### config.mk
export PLATFORM = ihp-sg13g2
export DESIGN_NAME = switch_mcu_regfile_wr_arb_flat
export DESIGN_NICKNAME = d
export VERILOG_FILES = /design/src/rtl/switch_mcu_regfile_wr_arb_pkg.sv /design/src/rtl/switch_mcu_regfile_wr_arb_if.sv /design/src/rtl/switch_mcu_regfile_wr_arb_rr_arbiter.sv /design/src/rtl/switch_mcu_regfile_wr_arb.sv /design/src/flat_wrapper.sv
export SDC_FILE = /design/constraint.sdc
export NUM_CORES = 1
export LEC_CHECK = 0
export BUFFER_PORTS_ARGS = -buffer_cell sg13g2_buf_2
export CORE_MARGIN = 20
export CORE_UTILIZATION = 41
export DETAILED_ROUTE_END_ITERATION = 16
export PLACE_DENSITY = 0.79
export SLEW_MARGIN = 40
export SYNTH_ARGS = -nofsm -noshare
export SYNTH_HDL_FRONTEND = slang
export SYNTH_HIERARCHICAL = 1
export SYNTH_SLANG_ARGS = --single-unit
### constraint.sdc
create_clock -name in_clk -period 1.5 [get_ports in_clk]
set_clock_uncertainty 0.1 [all_clocks]
set_input_delay 0.225 -clock in_clk [delete_from_list [all_inputs] [get_ports in_clk]]
set_output_delay 0.225 -clock in_clk [all_outputs]
set_load 0.1 [all_outputs]
### src/rtl/switch_mcu_regfile_wr_arb_pkg.sv
// Shared constants and write-request record for the switch MCU regfile write arbiter.
package switch_mcu_pkg;
  localparam int SWITCH_MCU_XLEN   = 32;
  localparam int SWITCH_MCU_REG_AW = 5;
  localparam logic [SWITCH_MCU_REG_AW-1:0] SWITCH_MCU_REG_ZERO = 5'd0;

  typedef struct packed {
    logic [SWITCH_MCU_REG_AW-1:0] addr;
    logic [SWITCH_MCU_XLEN-1:0]   data;
  } wr_req_t;

  // True when two or more bits are set (clearing the lowest set bit leaves something).
  function automatic logic at_least_two(input logic [7:0] v);
    return (v & (v - 8'd1)) != 8'd0;
  endfunction
endpackage

### src/rtl/switch_mcu_regfile_wr_arb_if.sv
// Request/write-port bundle between the ALU units (master) and the write arbiter (slave).
interface switch_mcu_regfile_wr_arb_if
  import switch_mcu_pkg::*;
  #(parameter int NUM_REQ = 4, parameter int CNT_W = 16);
  logic                                 in_flush;
  logic [NUM_REQ-1:0]                   in_req;
  logic [NUM_REQ*SWITCH_MCU_REG_AW-1:0] in_waddr;
  logic [NUM_REQ*SWITCH_MCU_XLEN-1:0]   in_wdata;
  logic [NUM_REQ-1:0]                   out_gnt;
  logic                                 out_wen;
  logic [SWITCH_MCU_REG_AW-1:0]         out_waddr;
  logic [SWITCH_MCU_XLEN-1:0]           out_wdata;
  logic                                 out_conflict;
  logic [CNT_W-1:0]                     out_stall_cnt;

  modport master (
    output in_flush, in_req, in_waddr, in_wdata,
    input  out_gnt, out_wen, out_waddr, out_wdata, out_conflict, out_stall_cnt
  );
  modport slave (
    input  in_flush, in_req, in_waddr, in_wdata,
    output out_gnt, out_wen, out_waddr, out_wdata, out_conflict, out_stall_cnt
  );
endinterface

### src/rtl/switch_mcu_regfile_wr_arb_rr_arbiter.sv
// One-hot grant generator; round-robin when SWITCH_MCU_WR_ARB_RR_EN is defined,
// otherwise fixed priority with lowest index winning and no pointer state.
module switch_mcu_rr_arbiter
  import switch_mcu_pkg::*;
  #(parameter int NUM_REQ = 4)
  (
    input  logic               clk,
    input  logic               rst,
    input  logic               en,
    input  logic [NUM_REQ-1:0] req,
    output logic [NUM_REQ-1:0] gnt
  );
  logic found;

`ifdef SWITCH_MCU_WR_ARB_RR_EN
  localparam int PW = (NUM_REQ > 1) ? $clog2(NUM_REQ) : 1;
  logic [PW-1:0] ptr, ptr_nxt;
  int            idx;

  // Walk the units starting at ptr, wrapping modulo NUM_REQ; first live request wins.
  always_comb begin
    gnt   = '0;
    found = 1'b0;
    idx   = 0;
    for (int k = 0; k < NUM_REQ; k++) begin
      idx = int'(ptr) + k;
      if (idx >= NUM_REQ) idx = idx - NUM_REQ;
      for (int i = 0; i < NUM_REQ; i++)
        if (en && !found && idx == i && req[i]) begin
          gnt[i] = 1'b1;
          found  = 1'b1;
        end
    end
  end

  always_comb begin
    ptr_nxt = ptr;
    for (int i = 0; i < NUM_REQ; i++)
      if (gnt[i]) ptr_nxt = PW'((i + 1) % NUM_REQ);
  end

  always_ff @(posedge clk) begin
    if (rst) ptr <= '0;
    else     ptr <= ptr_nxt;
  end
`else
  logic unused_clk_rst;
  assign unused_clk_rst = clk ^ rst;

  always_comb begin
    gnt   = '0;
    found = 1'b0;
    for (int i = 0; i < NUM_REQ; i++)
      if (en && !found && req[i]) begin
        gnt[i] = 1'b1;
        found  = 1'b1;
      end
  end
`endif
endmodule

### src/rtl/switch_mcu_regfile_wr_arb.sv
// Regfile write-port arbiter: grant mux, registered write stage with x0 filter, contention stats.
// Build option: SWITCH_MCU_WR_ARB_RR_EN selects round-robin instead of fixed priority.
module switch_mcu_regfile_wr_arb
  import switch_mcu_pkg::*;
  #(parameter int NUM_REQ = 4, parameter int CNT_W = 16)
  (
    input logic                      in_clk,
    input logic                      in_rst,
    switch_mcu_regfile_wr_arb_if.slave bus
  );
  logic [NUM_REQ-1:0] gnt;
  logic               live, multi;
  wr_req_t            sel, wr_q;
  logic               wen_q, conflict_q;
  logic [CNT_W-1:0]   stall_q;

  // Reset and flush both suppress the grant, so nothing reaches the write stage.
  assign live = !in_rst && !bus.in_flush;

  switch_mcu_rr_arbiter #(.NUM_REQ(NUM_REQ)) u_arb (
    .clk (in_clk),
    .rst (in_rst),
    .en  (live),
    .req (bus.in_req),
    .gnt (gnt)
  );

  always_comb begin
    sel = '0;
    for (int i = 0; i < NUM_REQ; i++) begin
      sel.addr = sel.addr | ({SWITCH_MCU_REG_AW{gnt[i]}} & bus.in_waddr[i*SWITCH_MCU_REG_AW +: SWITCH_MCU_REG_AW]);
      sel.data = sel.data | ({SWITCH_MCU_XLEN{gnt[i]}}   & bus.in_wdata[i*SWITCH_MCU_XLEN +: SWITCH_MCU_XLEN]);
    end
  end

  assign multi = at_least_two(8'(bus.in_req)) && !bus.in_flush;

  always_ff @(posedge in_clk) begin
    if (in_rst) begin
      wen_q      <= 1'b0;
      wr_q       <= '0;
      conflict_q <= 1'b0;
      stall_q    <= '0;
    end else begin
      wen_q      <= (|gnt) && (sel.addr != SWITCH_MCU_REG_ZERO);
      if (|gnt) wr_q <= sel;
      conflict_q <= multi;
      if (multi && !(&stall_q)) stall_q <= stall_q + 1'b1;
    end
  end

  assign bus.out_gnt       = gnt;
  assign bus.out_wen       = wen_q;
  assign bus.out_waddr     = wr_q.addr;
  assign bus.out_wdata     = wr_q.data;
  assign bus.out_conflict  = conflict_q;
  assign bus.out_stall_cnt = stall_q;
endmodule

### src/flat_wrapper.sv
// flat-port wrapper written by rule: the top's interface ports become plain ports
module switch_mcu_regfile_wr_arb_flat import switch_mcu_pkg::*;
#(parameter int NUM_REQ = 4, parameter int CNT_W = 16)
  (in_clk, in_rst, bus_in_flush, bus_in_req, bus_in_waddr, bus_in_wdata, bus_out_gnt, bus_out_wen, bus_out_waddr, bus_out_wdata, bus_out_conflict, bus_out_stall_cnt);
  switch_mcu_regfile_wr_arb_if #(.NUM_REQ(NUM_REQ), .CNT_W(CNT_W)) bus_i ();
  input logic in_clk;
  input logic in_rst;
  input wire logic [$bits(bus_i.in_flush)-1:0] bus_in_flush;
  input wire logic [$bits(bus_i.in_req)-1:0] bus_in_req;
  input wire logic [$bits(bus_i.in_waddr)-1:0] bus_in_waddr;
  input wire logic [$bits(bus_i.in_wdata)-1:0] bus_in_wdata;
  output wire logic [$bits(bus_i.out_gnt)-1:0] bus_out_gnt;
  output wire logic [$bits(bus_i.out_wen)-1:0] bus_out_wen;
  output wire logic [$bits(bus_i.out_waddr)-1:0] bus_out_waddr;
  output wire logic [$bits(bus_i.out_wdata)-1:0] bus_out_wdata;
  output wire logic [$bits(bus_i.out_conflict)-1:0] bus_out_conflict;
  output wire logic [$bits(bus_i.out_stall_cnt)-1:0] bus_out_stall_cnt;
  assign bus_i.in_flush = bus_in_flush;
  assign bus_i.in_req = bus_in_req;
  assign bus_i.in_waddr = bus_in_waddr;
  assign bus_i.in_wdata = bus_in_wdata;
  assign bus_out_gnt = bus_i.out_gnt;
  assign bus_out_wen = bus_i.out_wen;
  assign bus_out_waddr = bus_i.out_waddr;
  assign bus_out_wdata = bus_i.out_wdata;
  assign bus_out_conflict = bus_i.out_conflict;
  assign bus_out_stall_cnt = bus_i.out_stall_cnt;
  switch_mcu_regfile_wr_arb #(.NUM_REQ(NUM_REQ), .CNT_W(CNT_W)) u_core (.in_clk(in_clk), .in_rst(in_rst), .bus(bus_i));
endmodule
==> results.txt, run 1 <==
Power spread over the standard cell area amounts to 387 mW/mm2. The count of different cell masters after synthesis came out at 26. The number of violations reported at the end of detailed-routing iteration 0 is 201. On the worst path, the slowest cell contributes a delay of 260 ps.

The Metal3 usage is between 10% and 20%. The total number of tap cells is 0. The worst-case setup margin in the final layout came out at 139 ps.

The kind of critical path is register to register. Summed over all cells, the static leakage comes to 317 nW. The total area inside the core boundary comes to 0.0127 mm2.

The internal power component came out at 2.52 mW. Summed over all failing endpoints, the final setup total negative slack is 0 ps. The worst setup path is captured at a register. The initial utilization of the core area, before any placement, comes to between 40 and 50%. The critical path starts at u_core/bus.out_stall_cnt[0]$_SDFFE_PP0P_. The die outline width came out at approximately 160 um. During synthesis, Yosys emitted a total of 5 warnings. The via count normalized by instance count is 5.60. The worst hold slack after final layout came out at 40.6 ps. Detailed routing inserted a total of roughly 3700 vias. For hold timing, the worst endpoint is u_core/bus.out_stall_cnt[12]$_SDFFE_PP0P_.

The post-placement worst setup slack is about 25 ps. The sink count of the clock tree came out at 55. Summed over all nets, the half-perimeter wirelength after detailed placement is between 15 and 20 mm. The flop and latch count out of synthesis is 55. The synthesized netlist devotes less than 1% of its cell area to XOR and XNOR gates. The floorplan die area is 0.0243 mm2. The count of port buffers added during placement came out at 213.

The remaining number of nets flagged by the antenna check after routing is 0. Cells with a size suffix above 1 make up approximately 37% of the layout. The number of detailed-routing iterations run before antenna repair is 4. The total net switching power is about 0.74 mW.

The worst setup path is launched from a register. After synthesis, flip-flops and latches occupy 48.9% of the total area. The number of pins with negative max-slew slack in the final report was 0.

After detailed routing, the average wire length per cell comes to 27.3 um. The worst register-to-register path begins at u_core/bus.out_stall_cnt[0]$_SDFFE_PP0P_. Setup repair after global routing left no endpoint under its margin. Traced cell by cell, the critical path runs through nand3_1, nor3_2, nand4_1, buf_2, or3_1, a21oi_1. The I/O pin total came out at 214. Among all flip-flop cells after synthesis, the most frequent one is sg13g2_dfrbpq_1. Global routing used 0.608% of the available Metal4 tracks.

The final-report setup violation count is 0. The sequential share of power came out at a little under two thirds. The synthesized area per cell is 15.1 um2. The flow ran to the end, and the final reports show no timing, DRC or antenna violations. The share of synthesized cell area in and, or, nand and nor gates is about a fifth. The required time reported for the critical path endpoint came out at 1510 ps. The number of cells on the worst reg-to-reg path is 6. The number of max-fanout violations in the final report is 0.

Across the run, the number of max-cap violations was 0. The number of cells traversed by the worst hold path is 2. At the end of the flow, the number of nets in the layout was approximately 800. The H-tree level count came out at 3. The height of the chip is 156 um. The shortest period the worst path allows is 1360 ps. The CTS tree is built.

The number of global-route vias before repair is 3803. The clock reaches the later pin of the worst-skew pair after 230 ps. The worst IR drop on VDD came out at 4.30 mV. The relative area change from synthesis to final layout came out at 52.8%. The pin count of the biggest net entering global routing is 9. The min-delay analysis places its worst path in the category primary input to register. The endpoint identified for the worst register-to-register timing path is u_core/bus.out_stall_cnt[12]$_SDFFE_PP0P_. The first global-routing pass estimated 27.4 mm of wire. The portion of synthesized area spent on multiplexers is less than 1%. The clock buffer count from CTS came out at 9.

By area, the combinational part of the netlist is dominated by compound AO/OA/AOI/OAI gates. Wires add up to 18.3 mm. The number of antenna violations at the first check in global routing is 0. The critical-path maximum fanout came out at 8. The share of power burned in the clock network came out at 17.8%. The clock passes through at most 2 buffers. The total global routing overflow came out at 0. The combined global-route utilization of all metal layers came out at 10.3%. The gate count of the mapped netlist came out at 365. The start point of the worst min-delay path is in_rst. The routability-driven placement congestion ratio came out at 0.619. In this run switching power makes up 22.7% of total power. The final period utilization is 90.7%. The final-report hold violation count came out at 0.

The relative max-transition margin is 88.9%. The register-to-register setup slack is 140 ps. The largest individual stage delay along the critical path comes from the cell sg13g2_dfrbpq_1. The arrival time at the worst endpoint is 1370 ps. The library cells used most frequently in the layout, excluding fill and tap cells, are sg13g2_buf_2 (216), sg13g2_a22oi_1 (74), sg13g2_tiehi (55), sg13g2_a21oi_1 (54), sg13g2_dfrbpq_1 (51).

The number of hold buffers added after cts is 0. Based on the critical path, the design can be clocked at up to 0.735 GHz. The row count came out at 29.

The netlist area before placement came out at 0.00551 mm2. The synthesized-area fraction occupied by ao, oa, aoi and oai cells came out at about a quarter. After global routing, the most crowded layer is Metal2. Global routing used between 20% and 30% of the available Metal2 tracks. Counting the fill cells in the layout gives 682. The count of inserted antenna diode cells is 0.

After detailed routing, the number of remaining DRC violations is 0. In this run the clock root is driven by a sg13g2_buf_4. The share of power burned in combinational logic is about 19%.

The slew of the pin with the lowest slew margin is 277 ps. The clock-pin slew of the registers on the worst-case setup and hold paths came out at 50 ps. Leaving out fill and tap cells, the most frequent cell in the layout is sg13g2_buf_2.
critical path, delay by kind of cell (launching register included):
kind	cells	cell delay (ps)
AO/OA/AOI/OAI	1	80
flip-flops	1	260
buffers and inverters	1	150
AND/OR/NAND/NOR	4	650
metal layers:
layer | routed length [um] | vias to the layer above
Metal1 | - | 1923
Metal5 | 0 | -
Metal3 | 7430 | 112
Metal2 | 10100 | 1710
Metal4 | 793 | 0
how the worst max path moves through the flow:
stage,endpoint,slack (ps),cells after the start
after floorplan,u_core/bus.out_wdata[14]$_SDFFE_PP0P_,-590,11
after global placement,u_core/bus.out_wdata[0]$_SDFFE_PP0P_,100,10
after detailed placement,u_core/bus.out_wdata[29]$_SDFFE_PP0P_,20,10
after CTS,u_core/bus.out_stall_cnt[12]$_SDFFE_PP0P_,110,6
after global routing,u_core/bus.out_stall_cnt[11]$_SDFFE_PP0P_,20,6
final,u_core/bus.out_stall_cnt[12]$_SDFFE_PP0P_,140,6
Yosys cell counts (2+ instances only):
cell,count,area [um2]
sg13g2_a22oi_1,74,803
sg13g2_buf_1,26,189
sg13g2_nand4_1,5,54.4
sg13g2_or3_1,5,63.5
sg13g2_nor4_1,2,21.8
sg13g2_buf_2,2,18.1
sg13g2_nor3_2,4,65.3
sg13g2_nand3_1,4,36.3
sg13g2_a21oi_1,54,490
sg13g2_and2_1,7,63.5
sg13g2_dfrbpq_1,55,2690
sg13g2_nand2_1,44,319
sg13g2_nor2_1,45,327
sg13g2_and3_1,2,25.4
sg13g2_nor3_1,5,45.4
sg13g2_o21ai_1,9,81.6
sg13g2_a221oi_1,2,29.0
sg13g2_and4_1,2,29.0
sg13g2_inv_1,11,59.9
metrics by stage:
step / area (um2) / total power [mW] / std cells / utilization (%)
6_report: 8430 / 3.26 / 669 / 66.5
5_1_grt: 8430 / 3.38 / 669 / 66.5
4_1_cts: 8430 / 3.28 / 669 / 66.4
3_5_place_dp: 8250 / 2.71 / 654 / 65.1
3_3_place_gp: 8250 / 2.70 / 654 / 65.1
2_1_floorplan: 6060 / 2.46 / 419 / -
final cells by class:
class                           instances  area, um2  share of cell area, %
Clock buffer                           14        167                   1.98
Clock inverter                          1       5.44                 0.0646
Inverter                               11       59.9                  0.710
Multi-Input combinational cell        270       2560                   30.3
Sequential cell                        55       2700                   32.1
Tie cell                               55        399                   4.74
Timing Repair Buffer                  263       2540                   30.1
power groups by stage:
stage	logic (mW)	clock network, mW	registers (mW)
detailed placement	0.600	0	2.11
CTS	0.602	0.601	2.08
global placement	0.592	0	2.10
floorplan	0.146	0	2.31
finish	0.604	0.581	2.08
global route	0.646	0.655	2.07
timing repair:
item	in CTS	in global routing
setup buffers	0	0
endpoints found under the setup margin	0	3
resized for setup	0	1
sequential cells by signal, indices dropped and copies added, names as in the netlist:
name / cells
u_core/bus.out_conflict: 1
u_core/bus.out_stall_cnt: 16
u_core/bus.out_waddr: 5
u_core/bus.out_wdata: 32
u_core/bus.out_wen: 1
cell families (layout without fill, tap and decap cells):
logic type / Yosys count / after routing
flops: 55 / 55
compound gates: 139 / 139
xor+xnor: 1 / 1
other cells: 1 / 55
simple gates: 129 / 129
buf+inv: 39 / 289
mux: 1 / 1
Power figures use the tool's default switching activity.
==> run 2: changes to the inputs <==
--- a/config.mk
+++ b/config.mk
@@ -7,8 +7,10 @@
 export LEC_CHECK = 0
 export BUFFER_PORTS_ARGS = -buffer_cell sg13g2_buf_2
+export CELL_PAD_IN_SITES_DETAIL_PLACEMENT = 1
+export CELL_PAD_IN_SITES_GLOBAL_PLACEMENT = 2
 export CORE_MARGIN = 20
-export CORE_UTILIZATION = 41
+export CORE_UTILIZATION = 23
 export DETAILED_ROUTE_END_ITERATION = 16
-export PLACE_DENSITY = 0.79
+export PLACE_DENSITY_LB_ADDON = 0.1
 export SLEW_MARGIN = 40
 export SYNTH_ARGS = -nofsm -noshare
--- a/constraint.sdc
+++ b/constraint.sdc
@@ -3,3 +3,3 @@
 set_input_delay 0.225 -clock in_clk [delete_from_list [all_inputs] [get_ports in_clk]]
 set_output_delay 0.225 -clock in_clk [all_outputs]
-set_load 0.1 [all_outputs]
+set_load 0.05 [all_outputs]
==> run 2 against run 1 <==
Compared with the run above:
- critical path depth unchanged
- count of clock-buffer cells in the layout decreased by 5
- total power increased by 3.7%
- via count decreased by 4.1%
- critical path type unchanged
- clock power increased by 38%
- highest routed layer unchanged
- hold slack improved by 170 ps
- die area increased by 56%
- final area increased by 0.41%
- utilization decreased by 30 points
- sequential share of layout area decreased by 0.22 points
- first-iteration DRC count decreased by 33%
- sequential power about the same
==> results.txt, run 2 (synthesized netlist as in run 1, its figures left out) <==
The flow ran to the end, and the final reports show no timing, DRC or antenna violations. The flip-flop count of the largest register, all copies and words added is 32 (unchanged). The arrival time at the worst endpoint is 1270 ps (-100 ps).

The total global routing overflow is 0 (unchanged). The final-report setup violation count came out at 0 (unchanged). The count of inserted antenna diode cells was 0 (unchanged). In this run the critical register-to-register path is captured at u_core/bus.out_stall_cnt[1]$_SDFFE_PP0P_. The worst hold path begins at u_core/bus.out_wdata[22]$_SDFFE_PP0P_. The HPWL after detailed placement is 18.2 mm (+15%). The number of violations reported at the end of detailed-routing iteration 0 came to 135 (-33%). The number of global-route vias before repair came out at 4018 (+5.7%). The clock buffer count from CTS was 9 (unchanged). The count of instances resized after the clock tree is built came out at 0 (unchanged). The number of hold buffers added after cts is 0 (unchanged).

The row count is 40 (+38%). The register-to-register setup slack came out at 170 ps (+40 ps). The number of pins with negative max-slew slack in the final report came to 0 (unchanged). The aggregate routed wire length came to 21.1 mm (+15%). The number of max-fanout violations in the final report came out at 0 (unchanged). The sink count of the clock tree is 55 (unchanged). The post-layout instance area came to 0.00846 mm2 (+0.41%).

The fraction of final layout cells with drive strength greater than 1 came out at 39.0% (+1.6 points). The total number of tap cells was 0 (unchanged). The number of remaining DRC errors is 0 (unchanged). The buffer cell driving the clock tree root is sg13g2_buf_8. TritonCTS built the clock tree. In the layout the commonest cells are sg13g2_buf_2 (227), sg13g2_a22oi_1 (74), sg13g2_dfrbpq_1 (55), sg13g2_tiehi (55), sg13g2_a21oi_1 (50). The post-placement worst setup slack is 14.2 ps (-10.4 ps). Setup repair after global routing left no endpoint under its margin. The relative max-transition margin is 89.5% (+0.54 points). The critical path is of the register to register type.

The floorplan die area is 0.0380 mm2 (+56%). The routability-driven placement congestion ratio is 0.618 (-0.24%). The die outline width came to 195 um (+25%). The clock latency reported for the late side of the worst-skew pair is 180 ps (-50 ps).

The count of port buffers added during placement came to 213 (unchanged). The clock-pin slew of the registers on the worst-case setup and hold paths came out at 30 ps (-20 ps). The combined global-route utilization of all metal layers came out at 7.34% (-2.9 points). The detailed-route via count came out at 3593 (-4.1%). The final-report hold violation count came out at 0 (unchanged). The achievable frequency is 0.755 GHz (+2.7%).

The cell area power density is 400 mW/mm2 (+3.3%). The worst IR drop on VDD came to 5.27 mV (+23%). The core area was 0.0234 mm2 (+84%).

Following the worst setup path forward leads to its endpoint at u_core/bus.out_stall_cnt[1]$_SDFFE_PP0P_. The cell count of the worst reg-to-reg path came out at 6 (unchanged). The height of the chip was 195 um (+25%). The maximum clock insertion buffer count came to 2 (unchanged).

The H-tree level count came out at 3 (unchanged). The detail-routed net length per standard cell is 31.5 um (+15%). The via count normalized by instance count is 5.37 (-4.1%). The relative area change from synthesis to final layout is 53.5%. The capturing element type of the critical path is a register. The effective utilization at floorplan was 23.6% (-20 points). The path class of the tightest hold or removal check is register to register. The critical-path maximum fanout came out at 6 (-2).

The total cell area at the placement stage came out at 0.00821 mm2 (-0.57%). The shortest period the worst path allows is 1330 ps (-35.8 ps). The required time reported for the critical path endpoint is 1440 ps (-70 ps). The slew of the pin with the lowest slew margin came out at 264 ps (-13.4 ps). The number of nets in the final layout came out at 825 (+0.61%).

The pin count of the biggest net entering global routing was 9 (unchanged). The start of the worst register-to-register path is u_core/bus.out_stall_cnt[10]$_SDFFE_PP0P_. The number of antenna violations at the first check in global routing is 0 (unchanged). The final period utilization came out at 88.3% (-2.4 points). The remaining number of nets flagged by the antenna check after routing is 0 (unchanged).

The static leakage is 916 nW (+190%). In this run the worst setup path begins at u_core/bus.out_stall_cnt[10]$_SDFFE_PP0P_. The worst setup path is launched from a register.

The number of detailed-routing iterations run before antenna repair is 4 (unchanged). The global-route wire length before repair is 30.6 mm (+12%). The I/O pin total came out at 214 (unchanged). The worst-case setup margin in the final layout was 175 ps (+35.8 ps). The number of max-capacitance violations reported came out at 0 (unchanged).

The library cell used most frequently in the layout, excluding fill and tap cells, is sg13g2_buf_2. The number of fill cells is 1770 (+160%).
[run 2: where the power goes]
part / internal, mW / switching [mW]
Clock: 0.444 / 0.359
Combinational: 0.200 / 0.293
Sequential: 2.06 / 0.0212
[run 2: through the flow]
| step | setup TNS (ps) | hold WS (ps) | utilization, % | cells | total power, mW |
|---|---|---|---|---|---|
| 2_1_floorplan | -7090 | 248 | - | 419 | 2.35 |
| 3_3_place_gp | 0 | 194 | 35.1 | 656 | 2.60 |
| 3_5_place_dp | 0 | 198 | 35.1 | 656 | 2.60 |
| 4_1_cts | 0 | 203 | 36.0 | 666 | 3.42 |
| 5_1_grt | 0 | 217 | 36.2 | 669 | 3.52 |
| 6_report | 0 | 207 | 36.2 | 669 | 3.38 |
[run 2: final cells by class]
type	count	area [um2]	area share [%]
Sequential cell	55	2690	31.8
Multi-Input combinational cell	270	2570	30.4
Timing Repair Buffer	268	2520	29.7
Tie cell	55	399	4.72
Clock buffer	9	212	2.51
Inverter	11	59.9	0.708
Clock inverter	1	5.44	0.0643
[run 2: how the worst min path moves through the flow]
stage / to / slack (ps) / cells after the start
floorplan: u_core/bus.out_stall_cnt[1]$_SDFFE_PP0P_ / 250 / 2
CTS: u_core/bus.out_wdata[18]$_SDFFE_PP0P_ / 200 / 5
global route: u_core/bus.out_wdata[18]$_SDFFE_PP0P_ / 220 / 5
detailed placement: u_core/bus.out_wdata[12]$_SDFFE_PP0P_ / 200 / 2
finish: u_core/bus.out_wdata[22]$_SDFFE_PP0P_ / 210 / 2
global placement: u_core/bus.out_wdata[4]$_SDFFE_PP0P_ / 190 / 2
[run 2: timing repair]
item | in CTS | in global routing
setup buffers | 0 | 3
endpoints found under the hold margin | 0 | 0
setup endpoints to repair | 0 | 6
[run 2: routing by layer]
layer | routed length [um] | share of wire (%) | vias to the layer above | track usage (%)
Metal3 | 9630 | 46 | 22 | 11.9
Metal1 | - | - | 1936 | -
Metal4 | 240 | 1.1 | 0 | 0
Metal2 | 11200 | 53 | 1635 | 18.2
Metal5 | 0 | 0 | - | 0
[run 2: worst max-delay path, cell delays in order (launching register included)]
cell	delay, ps
sg13g2_dfrbpq_1	240
sg13g2_and4_1	240
sg13g2_nand4_1	190
sg13g2_nor3_2	120
sg13g2_buf_8	110
sg13g2_a21oi_1	70
sg13g2_nor3_1	120
==> run 3: changes to the inputs <==
- CORE_MARGIN: 20 -> default
- clock period: 1.5 -> 1.1 ns (I/O delays scaled with it)
==> run 3 against run 2 <==
Compared with the run above:
- the flow now finishes with violations (negative setup slack)
- global-route usage grew 0.26 points
- final area up 22%
- hold slack worse by 38 ps
- fmax increased by 6.8%
- sequential share of layout area fell by 5.6 points
==> results.txt, run 3 (synthesized netlist as in run 1, its figures left out) <==
The run finished, with violations left. The final reports fail on negative setup slack. The number of max-capacitance violations reported came to 0 (unchanged).

The worst setup path is launched from a register. The number of detailed-routing iterations run before antenna repair is 5 (+1). The aggregate routed wire length is 21.3 mm (+0.84%). The min-delay analysis places its worst path in the category primary input to register. The effective utilization at floorplan is 23.6% (unchanged).

The maximum clock insertion buffer count came to 2 (unchanged). Walking the worst path, the cells encountered are nand3_1, buf_4, nor3_2, nand4_1, buf_4, buf_1, or3_1, a21oi_2. The total number of tap cells is 0 (unchanged). The height of the chip is 190 um (-2.6%). The static leakage came out at 838 nW (-8.5%). Setup repair after global routing could not meet its margin everywhere. The number of max-fanout violations in the final report came to 0 (unchanged). The clock latency reported for the late side of the worst-skew pair was 180 ps (about the same). The final-report setup violation count came out at 28 (+28). The count of port buffers added during placement was 213 (unchanged). The final-report hold violation count was 0 (unchanged). The shortest period the worst path allows is 1240 ps (-84.1 ps).

The amount of wire on Metal3 after detailed routing is 9.23 mm (-4.1%). The most common cell after layout, fill and taps aside is sg13g2_buf_2. The sink count of the clock tree is 55 (unchanged).

The number of antenna violations at the first check in global routing is 0 (unchanged). The slew of the pin with the lowest slew margin is 218 ps (-45.7 ps). The share of power burned in combinational logic came out at 17.8% (+3.2 points).

The final period utilization came out at 113% (+24 points). The total global routing overflow is 0 (unchanged). The number of global-route vias before repair came out at 4151 (+3.3%). The achievable frequency came out at 0.806 GHz (+6.8%). The critical-path maximum fanout came out at 8 (+2). The pin count of the biggest net entering global routing is 9 (unchanged). The post-layout instance area is 0.0104 mm2 (+22%). The global-route wire length before repair is 30.6 mm (about the same). The row count is 40 (unchanged). The worst hold slack after final layout is 168 ps (-38.2 ps). The clock buffer count from CTS came out at 9 (unchanged).

The worst-case setup margin in the final layout came out at -141 ps (-316 ps). The via count normalized by instance count came out at 5.23 (-2.6%). The arrival time at the worst endpoint is 1190 ps (-80 ps). The required time reported for the critical path endpoint came out at 1050 ps (-390 ps). The flip-flop count of the largest register, all copies and words added is 32 (unchanged). The number of pins with negative max-slew slack in the final report came out at 0 (unchanged). The sum of buffers and inverters on the critical path is 3 (+2).

The fraction of final layout cells with drive strength greater than 1 is 52.3% (+13 points). The number of hold buffers added after cts is 0 (unchanged). The routability-driven placement congestion ratio came out at 0.539 (-13%). The cell area power density is 474 mW/mm2 (+19%). Broken down by cell family, the worst path's largest delay share belongs to simple AND/OR/NAND/NOR gates. The H-tree level count is 3 (unchanged). The relative max-transition margin is 91.3% (+1.8 points). In this run the most critical hold path is launched from bus_in_wdata[65].

The number of remaining DRC errors came out at 0 (unchanged). The sequential share of power is 57.9% (-3.8 points). The number of violations reported at the end of detailed-routing iteration 0 came out at 146 (+8.1%). The cell repeated most along the worst path is sg13g2_buf_4. The total net switching power is 1.01 mW (+50%). The worst register-to-register path begins at u_core/bus.out_stall_cnt[0]$_SDFFE_PP0P_. The total cell area at the placement stage is 0.00855 mm2 (+4.2%).

The critical path is of the register to register type. The clock-pin slew of the registers on the worst-case setup and hold paths came out at 30 ps (about the same). The detailed-route via count is 3807 (+6.0%). The count of inserted antenna diode cells came out at 0 (unchanged). The floorplan die area is 0.0360 mm2 (-5.1%). The number of nets in the final layout came to 878 (+6.4%). The share of total power consumed by net switching came out at 20.5% (+0.61 points). The delay of the slowest cell on the worst path is 190 ps (-50 ps). The I/O pin total came to 214 (unchanged). In the layout the commonest cells are sg13g2_buf_2 (221), sg13g2_a22oi_1 (74), sg13g2_tiehi (55), sg13g2_buf_1 (53), sg13g2_dfrbpq_1 (41). The CTS tree is built. The internal power component is 3.91 mW (+44%). The die outline width is 190 um (-2.6%).

The HPWL after detailed placement came out at 17.9 mm (-1.7%). The detail-routed net length per standard cell is 29.2 um (-7.3%). Among all stages on the critical path, the largest delay is contributed by sg13g2_dfrbpq_2. The remaining number of nets flagged by the antenna check after routing was 0 (unchanged).

The combined global-route utilization of all metal layers came to 7.61% (+0.26 points). STA classifies the critical path endpoint as a register. The first element of the critical path is u_core/bus.out_stall_cnt[0]$_SDFFE_PP0P_.

The routed length on Metal4 is 302 um (+26%). The worst IR drop on VDD came out at 9.94 mV (+89%). The Metal2 wire length is 11.7 mm (+4.5%).

The relative area change from synthesis to final layout came out at 88.0%. The share of power burned in the clock network came out at 24.3% (+0.5 points). The core area was 0.0234 mm2 (unchanged). The buffer cell driving the clock tree root is sg13g2_buf_8.
==> run 3: cell type report <==
class	count	area [um2]
fillers	1684	13000
repair buffers	321	4020
multi-input cells	270	2910
flip-flops and latches	55	2720
tie cells	55	399
clock buffers	15	256
inverters	11	59.9
clock inverters	1	5.44
==> run 3: per-layer routing <==
| metal | up-vias | track usage [%] | part of all wire, % |
|---|---|---|---|
| Metal5 | - | 0 | 0 |
| Metal4 | 0 | 0 | 1.4 |
| Metal3 | 38 | 12.0 | 43 |
| Metal2 | 1726 | 19.2 | 55 |
| Metal1 | 2043 | - | - |
==> run 3: final timing paths <==
check,endpoint,slack (ps),depth (start not counted)
hold reg to reg,u_core/bus.out_wdata[19]$_SDFFE_PP0P_,200,2
setup reg to reg,u_core/bus.out_stall_cnt[10]$_SDFFE_PP0P_,-140,8
setup / recovery,u_core/bus.out_stall_cnt[10]$_SDFFE_PP0P_,-140,8
hold / removal,u_core/bus.out_wdata[1]$_SDFFE_PP0P_,170,5
==> run 3: power by group through the flow <==
stage | clock network, mW | registers, mW | logic [mW]
3_5_place_dp | 0 | 2.87 | 0.696
6_report | 1.19 | 2.85 | 0.874
3_3_place_gp | 0 | 2.87 | 0.691
2_1_floorplan | 0 | 3.01 | 0.206
5_1_grt | 1.32 | 2.85 | 0.941
4_1_cts | 1.24 | 2.85 | 0.793
==> run 3: timing repair <==
action                                  in CTS  in global routing
gates resized for setup                     76                 94
setup buffers                               16                 13
endpoints found under the setup margin      58                 58
pin swaps                                   15                 58
cloned                                       0                  0
==> run 3: metrics by stage <==
step | utilization, % | cells | total power, mW | TNS (ps) | setup WS, ps
2_1_floorplan | - | 419 | 3.21 | -21180 | -547
3_3_place_gp | 36.6 | 689 | 3.56 | -9390 | -231
5_1_grt | 44.4 | 728 | 5.11 | -4620 | -276
6_report | 44.4 | 728 | 4.92 | -1740 | -141
3_5_place_dp | 36.6 | 689 | 3.57 | -13250 | -312
4_1_cts | 40.7 | 718 | 4.88 | -1860 | -154
==> run 3: tightest hold or removal path, cell delays in order <==
cell,delay (ps)
sg13g2_buf_2,50
sg13g2_a22oi_1,50
sg13g2_nand2_1,50
sg13g2_a21oi_2,30
sg13g2_nor2_2,40
